$ cat src/rtl/scrambler_par.sv
// scrambler_par: parametrised additive scrambler/descrambler, DATA_W bits per accepted beat,
// valid/ready flow control with one output register. `define SCRAMBLER_PAR_BYPASS_EN adds bypass_i.
module scrambler_par #(
  parameter int unsigned       LFSR_W = 12,
  parameter logic [LFSR_W-1:0] TAPS   = 12'h902,
  parameter logic [LFSR_W-1:0] SEED   = 12'h14D,
  parameter int unsigned       DATA_W = 4
) (
  input  logic              clk_i,
  input  logic              rstn_i,
  input  logic              valid_i,
  output logic              ready_o,
  input  logic              sof_i,
`ifdef SCRAMBLER_PAR_BYPASS_EN
  input  logic              bypass_i,
`endif
  input  logic [DATA_W-1:0] data_i,
  output logic              valid_o,
  input  logic              ready_i,
  output logic              sof_o,
  output logic [DATA_W-1:0] data_o,
  output logic [LFSR_W-1:0] lfsr_o
);

  logic [LFSR_W-1:0] lfsr_q;
  logic [LFSR_W-1:0] lfsr_work;
  logic [LFSR_W-1:0] lfsr_nxt;
  logic [DATA_W-1:0] key;
  logic [DATA_W-1:0] key_eff;
  logic              accept;

  assign ready_o = ~valid_o | ready_i;
  assign accept  = valid_i & ready_o;
  assign lfsr_o  = lfsr_q;

  // Unrolled DATA_W-step shift; the first key bit in time ends up in key[DATA_W-1]
  always_comb begin
    lfsr_work = sof_i ? SEED : lfsr_q;
    key       = '0;
    for (int unsigned k = 0; k < DATA_W; k++) begin
      key       = (key << 1) | DATA_W'(lfsr_work[LFSR_W-1]);
      lfsr_work = {lfsr_work[LFSR_W-2:0], ^(lfsr_work & TAPS)};
    end
    lfsr_nxt = lfsr_work;
  end

`ifdef SCRAMBLER_PAR_BYPASS_EN
  // Bypass only masks the key; the LFSR still steps so alignment survives
  assign key_eff = bypass_i ? '0 : key;
`else
  assign key_eff = key;
`endif

  always_ff @(posedge clk_i or negedge rstn_i) begin
    if (!rstn_i) begin
      lfsr_q  <= SEED;
      valid_o <= 1'b0;
      sof_o   <= 1'b0;
      data_o  <= '0;
    end else if (accept) begin
      lfsr_q  <= lfsr_nxt;
      valid_o <= 1'b1;
      sof_o   <= sof_i;
      data_o  <= data_i ^ key_eff;
    end else if (ready_i) begin
      valid_o <= 1'b0;
    end
  end

endmodule

$ cat config.mk
export PLATFORM = asap7
export DESIGN_NAME = scrambler_par
export DESIGN_NICKNAME = d
export VERILOG_FILES = /design/src/rtl/scrambler_par.sv
export SDC_FILE = /design/constraint.sdc
export NUM_CORES = 1
export LEC_CHECK = 0
export ABC_AREA = 1
export ABC_CLOCK_PERIOD_IN_PS = 150
export BUFFER_PORTS_ARGS = -buffer_cell BUFx2_ASAP7_75t_R
export CORE_ASPECT_RATIO = 1.4
export CORE_MARGIN = 3
export CORE_UTILIZATION = 49
export CORNER = BC
export DETAILED_ROUTE_END_ITERATION = 10
export GPL_ROUTABILITY_DRIVEN = 1
export HOLD_SLACK_MARGIN = 10.0
export PLACE_DENSITY = 0.77
export REMOVE_ABC_BUFFERS = 1
export SETUP_SLACK_MARGIN = 10.0
export SLEW_MARGIN = 20
export SYNTH_ARGS = -nofsm -noshare
export SYNTH_HDL_FRONTEND = slang
export SYNTH_SLANG_ARGS = --single-unit
$ cat constraint.sdc
# times in ps, capacitances in fF
create_clock -name clk_i -period 150 [get_ports clk_i]
set_input_delay 22.5 -clock clk_i [delete_from_list [all_inputs] [get_ports clk_i]]
set_output_delay 22.5 -clock clk_i [all_outputs]
set_load 2 [all_outputs]
* After elaboration in Yosys (flattened, before gate mapping)
Index checks and enable logic that the tools add are counted.
** Storage, ports and cells
- Register bits :: 18
- Bits of input ports :: 9
- Output and inout bits :: 19
- Logic and storage cells :: 19
** Cells by class
- Mux-type cells :: 3
- Bitwise operators :: 7
- Reduce and logical (&&, ||, !) cells :: 5
** Operator list (number)
- $reduce_xor A12 Y1 :: 4
- $mux W12 :: 1
- $or A4 B1 Y4 :: 1
- $xor A4 B4 Y4 :: 1
- $or A3 B1 Y3 :: 1
- $mux W1 :: 2
- $or A2 B1 Y2 :: 1
- $reduce_bool A2 Y1 :: 1
- $and A1 B1 Y1 :: 1
- $not A1 Y1 :: 1
- $or A1 B1 Y1 :: 1

* Depth between registers and ports, before layout
Gate-level depths: netlist of run 1.
- Word-level depth :: 5
- Gate-level depth with buffers :: 7
- Depth with buffers taken out :: 7

* Worst setup path after synthesis of run 1
No wires, ideal clock.
- Path type :: flip-flop to flip-flop
- Start :: register valid_o
- End :: register lfsr_q[1], in the netlist lfsr_o[1]
- Setup time :: 14.9 ps
- Arrival :: 133.9 ps
- Data required time :: 135.1 ps
- Slack :: 1.2 ps
- Stages on the path, launching flop included :: 8
- Path buffers :: 0
- Clock period less this slack :: 148.8 ps
- Cell sequence :: DFFASRHQNx1 -> INVx3 -> NAND2x2 -> AND2x4 -> OAI21x1 -> NOR2x2 -> NAND2x2 -> NAND2x2
** On the way
- Cells in the longest elaborated chain, start to end :: 3
** Ends and longest elaborated chain
- from (decl) :: RTL line 18 : output logic valid_o,
- from (signal assigned) :: RTL line 57 : valid_o <= 1'b0;
- from (signal assigned) :: RTL line 62 : valid_o <= 1'b1;
- from (signal assigned) :: RTL line 66 : valid_o <= 1'b0;
- $not A1 Y1 :: RTL line 32 : assign ready_o = ~valid_o | ready_i;
- $or A1 B1 Y1 :: RTL line 32
- net ready_o :: RTL line 12 : output logic ready_o,
- $and A1 B1 Y1 :: RTL line 33 : assign accept = valid_i & ready_o;
- to (signal assigned) :: RTL line 61 : lfsr_q <= lfsr_nxt;
- to (decl) :: RTL line 25 : logic [LFSR_W-1:0] lfsr_q;
The timed path passes the listed nets, and every way through them passes these cells.
A chain may end at the register's enable or synchronous reset.

* Final worst setup path of run 1
- Start :: register valid_o
- End :: output ready_o
** On the way
- Cells in the longest elaborated chain, start to end :: 2
** Ends and longest elaborated chain (RTL line)
- $not A1 Y1 :: 32
- $or A1 B1 Y1 :: 32
- to (decl) :: 12
No other way between the ends.

==> impl_results.md, run 1 <==
* Core Region at 31.8 sq um
* Layout Skew at 2.09 ps
* Worst hold path class: in2reg
* Detail Placement HPWL at 309 um
* Cells after Synth at 118
* Clock Power Share at 11.0%
* Avg WL per Cell at 1.80 um
* # rows at 24
* Tcrit/Tclk final at 101%
* CP Max Fanout at 7
* FF-to-FF Start: lfsr_o[8]$_DFFE_PN1P_
* Drt total wl at 442 um
* Fillers at 146
* Worst setup SP type: flip-flop
* Leak Pwr at 14.1 nW
* Psw at 0.292 mW
* Area grow syn2layout at 49.1%
* CP Class: reg2out
* DRC at 0
* Clock root buffer master: BUFx2
* Mean post-synth cell area at 0.142 sq um
* Die ar. at 142 sq um
* # IOs at 28
* GPL Wtd Cong at 0.482
* Critical path data required time at 128 ps
* First-pass GRT wire length at 607 um
* Pwr per Cell Area at 29,600 nW/um^2
* Setup ws final at -1.42 ps
* Hold endpoint: data_o[1]$_DFFE_PN0P_
* Clock-pin slew on the worst setup and hold paths at 22 ps
* DRT iter0 DRCs at 5
* Placed inst area at 21.5 sq um
* Overall power at 0.743 mW
* Routed vias/inst at 5.43
* Status: complete, but fails checks
* TNS Setup at -1.98 ps
* Fin. Hold Viols at 0
* Worst-Margin Slew at 45.9 ps
* Finished Cell Area at 25.0 sq um
* CP endpoint kind: output port
* RSZ-0062 raised after global routing: yes
* Yosys top cell by area: DFFASRHQNx1
* Worst skew pair latency at 33 ps
* Cells along the critical path: INVx3 -> NAND2x2 -> BUFx6f -> BUFx6f
* CTS Buf Count at 3
* Vias in the first global route at 1,195
* Worst vdd ir at 0.0109 V
* Final Max Slew Viols at 0
* Critical-path top delay cell: DFFASRHQNx1
* Register area share after synthesis at 40.6%
* Clk sinks at 18
* Fmax achieved at 6.60 GHz
* Internal power at 0.451 mW
* Distinct cells, synth at 26
* PortBufs at 27
* Most used cell, CP: BUFx6f
* Layout cell share with drive strength beyond 1 at 51.3%
* FF-to-FF path depth at 6
* Dpl ws at 2.47 ps
* Gr usage total at 3.40%
* Critical Path Max Stage Delay at 47 ps
* Die Wd at 10.9 um
* Period minus WS final at 151 ps
* Final setup viols at 2
* Max-cap viol count at 0
* Final #Nets at 208
* CTS HTree Levels at 1
* Violated checks: setup timing
* Ant diodes at 0
* Rel. slew slack at 85.6%
* First-pass DRT Iterations at 2
* Detail Route Antenna Nets at 0
* Share of power burned in registers at 31.9%
* Switching share of power at 39.3%
* CTS tree: built
* Die extent in y at 12.9 um
* CP arrival at 129 ps
* Cell area after synthesis at 16.8 sq um
* Hold_sp: data_i[1]
* Hold path cells at 3
* Synth warn at 1
* FF-to-FF setup slack at -0.6 ps
* Synth area leaders: DFFASRHQNx1 (41%), INVx1 (4.9%), AOI21x1 (4.9%)
* #FFs+latches synth at 18
* Via count at 1,330
* Worst R2R End: lfsr_o[1]$_DFFE_PN0P_
* Overflow after GRT at 0
* Logic pwr share at 57.1%
* Fin Hold WS at 17.4 ps
* Top cell type's share of synthesized area at 40.6%
* Initial core utilization at 52.7%
* Clock Tree Buf Depth at 2
* Largest net degree at the start of global routing at 14
==> cell families after synthesis <==
family                    after synthesis  synth area share [%]
xor gates and xnor gates                7                  6.77
AOI/OAI and AO/OA                      29                  18.7
other                                   1                 0.260
and+or+nand+nor                        33                  22.8
DFF                                    18                  40.6
buffers and inverters                  30                  10.9
==> synth_stat cells (all sizes together) <==
library cell   n
OA21           1
AND3           5
AOI21          7
AOI22          2
NAND3          3
AO21          13
BUF            6
NOR2          13
AND2           2
XOR2           5
NAND2          8
TIEHI          1
XNOR2          2
INV           24
AO22           1
DFFASRHQN     18
OAI21          5
NOR3           2
==> power by group through the flow <==
stage	Clock [mW]	Combinational (mW)	Sequential, mW
2_1_floorplan	0	0.202	0.252
3_3_place_gp	0	0.319	0.242
3_5_place_dp	0	0.323	0.242
4_1_cts	0.0806	0.372	0.237
5_1_grt	0.0855	0.441	0.239
6_report	0.0815	0.424	0.237
==> worst max-delay path by stage <==
stage | startpoint | endpoint
after floorplan | valid_o$_DFFE_PN0P_ | lfsr_o[1]$_DFFE_PN0P_
after global placement | lfsr_o[8]$_DFFE_PN1P_ | lfsr_o[1]$_DFFE_PN0P_
after detailed placement | lfsr_o[8]$_DFFE_PN1P_ | lfsr_o[1]$_DFFE_PN0P_
after CTS | valid_o$_DFFE_PN0P_ | ready_o
after global routing | valid_o$_DFFE_PN0P_ | ready_o
final | valid_o$_DFFE_PN0P_ | ready_o
==> layout make-up <==
type	instances	area, sq um	share of cell area [%]
multi-input cells	69	8.35	33.4
flip-flops and latches	18	6.82	27.2
repair buffers	65	6.20	24.7
well taps	48	1.40	5.59
inverters	24	1.27	5.06
tie cells	18	0.787	3.14
clock buffers	3	0.219	0.873
==> sequential cells by signal (all words and copies together), names as in the netlist <==
signal / flops
data_o: 4
lfsr_o: 12
valid_o: 1
sof_o: 1
==> cell usage in the layout (no fill, tap or decap) <==
| cell | count |
|---|---|
| AOI22x1 | 2 |
| INVx3 | 2 |
| NAND2x1 | 4 |
| INVx4 | 1 |
| NOR3x1 | 2 |
| INVx1 | 16 |
| AND3x1 | 5 |
| INVx2 | 4 |
| XOR2x2 | 5 |
| AO21x1 | 9 |
| NOR2x2 | 6 |
| TIEHIx1 | 18 |
| AND2x4 | 2 |
| NOR2x1 | 7 |
| BUFx6f | 12 |
| NAND3x1 | 2 |
| NAND2x2 | 4 |
| AO21x2 | 4 |
| BUFx3 | 27 |
| XNOR2x1 | 1 |
| DFFASRHQNx1 | 18 |
| AOI21x1 | 7 |
| AO22x2 | 1 |
| BUFx12f | 1 |
| BUFx2 | 28 |
| NAND3x2 | 1 |
| XNOR2x2 | 1 |
| INVx5 | 1 |
| OA21x2 | 1 |
| OAI21x1 | 5 |
==> per-stage QoR <==
| stage | util [%] | instances |
|---|---|---|
| 4_1_cts | 73.6 | 234 |
| 3_5_place_dp | 67.4 | 216 |
| 5_1_grt | 78.7 | 245 |
| 3_3_place_gp | 67.4 | 216 |
| 6_report | 78.7 | 245 |
| 2_1_floorplan | - | 129 |
==> worst max-delay path, delay by kind of cell, from the launching register on <==
family	cells	cell delay, ps
buffers and inverters	3	37
DFF	1	47
and+or+nand+nor	1	10
==> per-layer routing <==
layer / vias to the layer above / GRT usage (%) / share of wire (%) / wire [um]
M1: 502 / - / - / -
M2: 735 / 5.88 / 29 / 129
M3: 69 / 7.07 / 55 / 241
M4: 24 / 2.14 / 11 / 50
M5: 0 / 1.45 / 4.5 / 20
M6: 0 / 0 / 0 / 0
M7: - / 0 / 0 / 0
==> what timing repair did <==
action,CTS,global route
pin swaps,4,3
hold endpoints to repair,19,0
setup buffers,9,11
endpoints found under the setup margin,16,23
gates resized for setup,18,14
hold buffers,6,0
No activity file was read; power rests on OpenSTA's default activity.
==> inputs of run 2 (changes only) <==
--- a/config.mk
+++ b/config.mk
@@ -8,15 +8,14 @@
 export ABC_AREA = 1
 export ABC_CLOCK_PERIOD_IN_PS = 150
 export BUFFER_PORTS_ARGS = -buffer_cell BUFx2_ASAP7_75t_R
+export CAP_MARGIN = 20
 export CORE_ASPECT_RATIO = 1.4
-export CORE_MARGIN = 3
 export CORE_UTILIZATION = 49
 export CORNER = BC
 export DETAILED_ROUTE_END_ITERATION = 10
 export GPL_ROUTABILITY_DRIVEN = 1
 export HOLD_SLACK_MARGIN = 10.0
 export PLACE_DENSITY = 0.77
-export REMOVE_ABC_BUFFERS = 1
 export SETUP_SLACK_MARGIN = 10.0
 export SLEW_MARGIN = 20
 export SYNTH_ARGS = -nofsm -noshare
==> run 2 against run 1 <==
Net effect: routed wire length decreased by 19%; the flow now finishes without violations; core utilization decreased by 5.1 points; worst hold slack got worse by 2.5 ps; sequential power about the same.
==> impl_results.md, run 2 (same netlist as run 1, synthesis figures left out) <==
* Area grow syn2layout at 45.3%
* Clock root buffer master: BUFx2
* Die Wd at 6.95 um
* Hold_sp: valid_i
* Via count at 1,242
* CP Class: reg2reg
* Die ar. at 62.0 sq um
* Finished Cell Area at 24.4 sq um
* Max reg flops at 12
* FF-to-FF setup slack at 0.3 ps
* Detail Placement HPWL at 262 um
* Sum of buffers and inverters on the critical path at 0
* Tcrit/Tclk final at 99.8%
* Clock Tree Buf Depth at 2
* Crit path max-delay family: flip-flops
* TNS Setup at 0 ps
* CP Max Fanout at 3
* Critical path data required time at 171 ps
* CTS Buf Count at 3
* Gr usage total at 7.45%
* CTS tree: built
* Detail Route Antenna Nets at 0
* Max-cap viol count at 0
* Critical Path Max Stage Delay at 53 ps
* Pwr per Cell Area at 30,000 nW/um^2
* Avg WL per Cell at 1.46 um
* Core Region at 33.2 sq um
* Worst vdd ir at 0.0100 V
* Hold path cells at 3
* Final setup viols at 0
* Most frequent cells in the layout: BUFx2 (30), BUFx3 (25), DFFASRHQNx1 (18), TIEHIx1 (18), INVx1 (16)
* Finished Layout Cells at 245
* Initial core utilization at 50.6%
* Final Max Slew Viols at 0
* Clk sinks at 18
* Fin Hold WS at 15.0 ps
* CTS HTree Levels at 1
* DRT iter0 DRCs at 28
* Routed vias/inst at 5.07
* Status: completed
* Register area at 6.82 sq um
* Worst setup SP type: flip-flop
* Fillers at 162
* Critical-path top delay cell: DFFASRHQNx1
* Leak Pwr at 13.4 nW
* Worst-Margin Slew at 43.8 ps
* Period minus WS final at 150 ps
* Rel. slew slack at 86.3%
* Cells along the critical path: NAND2x2 -> XNOR2x1 -> OAI21x1 -> NOR2x2 -> NAND2x2 -> NAND2x2
* CP endpoint kind: flip-flop
* Vias in the first global route at 1,263
* CP startpoint: lfsr_o[8]$_DFFE_PN1P_
* Overall power at 0.733 mW
* # IOs at 28
* Most common cell after layout, fill and taps aside: BUFx2
* Final #Nets at 205
* Dpl cells at 218
* Hold endpoint: lfsr_o[0]$_DFFE_PN1P_
* Worst skew pair latency at 34 ps
* DRC at 0
* CP arrival at 171 ps
* Fin. Hold Viols at 0
* Clock-pin slew on the worst setup and hold paths at 23 ps
* Overflow after GRT at 0
* GPL Wtd Cong at 0.502
* First-pass DRT Iterations at 3
* Most used cell, CP: NAND2x2
* Die extent in y at 8.93 um
* Placed inst area at 21.5 sq um
* Layout cell share with drive strength beyond 1 at 49.2%
* Drt total wl at 357 um
* Worst hold path class: in2reg
* Ant diodes at 0
* Worst R2R End: lfsr_o[1]$_DFFE_PN0P_
* FF-to-FF Start: lfsr_o[8]$_DFFE_PN1P_
* First-pass GRT wire length at 590 um
* FF-to-FF path depth at 6
* RSZ-0062 raised after global routing: yes
* Largest net degree at the start of global routing at 14
* PortBufs at 27
* Layout Skew at 2.69 ps
* Fmax achieved at 6.68 GHz
* # rows at 25
* Multi-input logic area at 8.11 sq um
## run 2: changes by cell type in the layout (fill, tap and decap cells not counted), sizes merged
cell	previous run	this run
BUF	68	66
## run 2: routing by layer
layer / share of wire (%) / routed length (um) / track usage, % / vias up
M6: 0 / 0 / 0 / 0
M2: 30 / 106 / 14.0 / 664
M5: 3.1 / 11 / 1.78 / 0
M1: - / - / - / 498
M7: 0 / 0 / 0 / -
M4: 9.8 / 35 / 2.77 / 15
M3: 57 / 203 / 17.2 / 65
## run 2: cell type report
class                   instances  share of cell area (%)
well taps                      50                    5.97
tie cells                      18                    3.23
multi-input cells              69                    33.2
clock buffers                   4                    1.61
repair buffers                 62                    22.9
inverters                      24                    5.14
flip-flops and latches         18                    28.0
## run 2: worst register-to-register path, stage delays in order (launching register included)
cell and delay [ps]:
DFFASRHQNx1 53, NAND2x2 17, XNOR2x1 22, OAI21x1 15, NOR2x2 14, NAND2x2 8
NAND2x2 7
## run 2: power by group
group / internal, mW / total, mW / switching [mW]
Clock: 0.0571 / 0.114 / 0.0573
Combinational: 0.194 / 0.384 / 0.190
Sequential: 0.203 / 0.234 / 0.0314
## run 2: worst max-delay path by stage
stage | endpoint | slack, ps | cells past startpoint
3_5_place_dp | lfsr_o[1]$_DFFE_PN0P_ | -3 | 7
3_3_place_gp | lfsr_o[1]$_DFFE_PN0P_ | 5 | 7
4_1_cts | lfsr_o[2]$_DFFE_PN1P_ | 4 | 6
5_1_grt | lfsr_o[1]$_DFFE_PN0P_ | -2 | 6
6_report | lfsr_o[1]$_DFFE_PN0P_ | 0.3 | 6
2_1_floorplan | lfsr_o[1]$_DFFE_PN0P_ | 2 | 7
## run 2: stage by stage
stage          util, %  setup slack (ps)
6_report          73.6             0.290
5_1_grt           73.6             -1.74
4_1_cts           71.6              4.08
3_5_place_dp      64.9             -3.26
3_3_place_gp      64.9              4.75
2_1_floorplan        -              2.13
## run 2: repair_timing
| item | 4_1_cts | 5_1_grt |
|---|---|---|
| gates resized for setup | 14 | 8 |
| endpoints found under the hold margin | 19 | 0 |
| endpoints found under the setup margin | 17 | 23 |
| hold buffers | 6 | 0 |
| setup buffers | 12 | 6 |
| pin swaps | 7 | 1 |
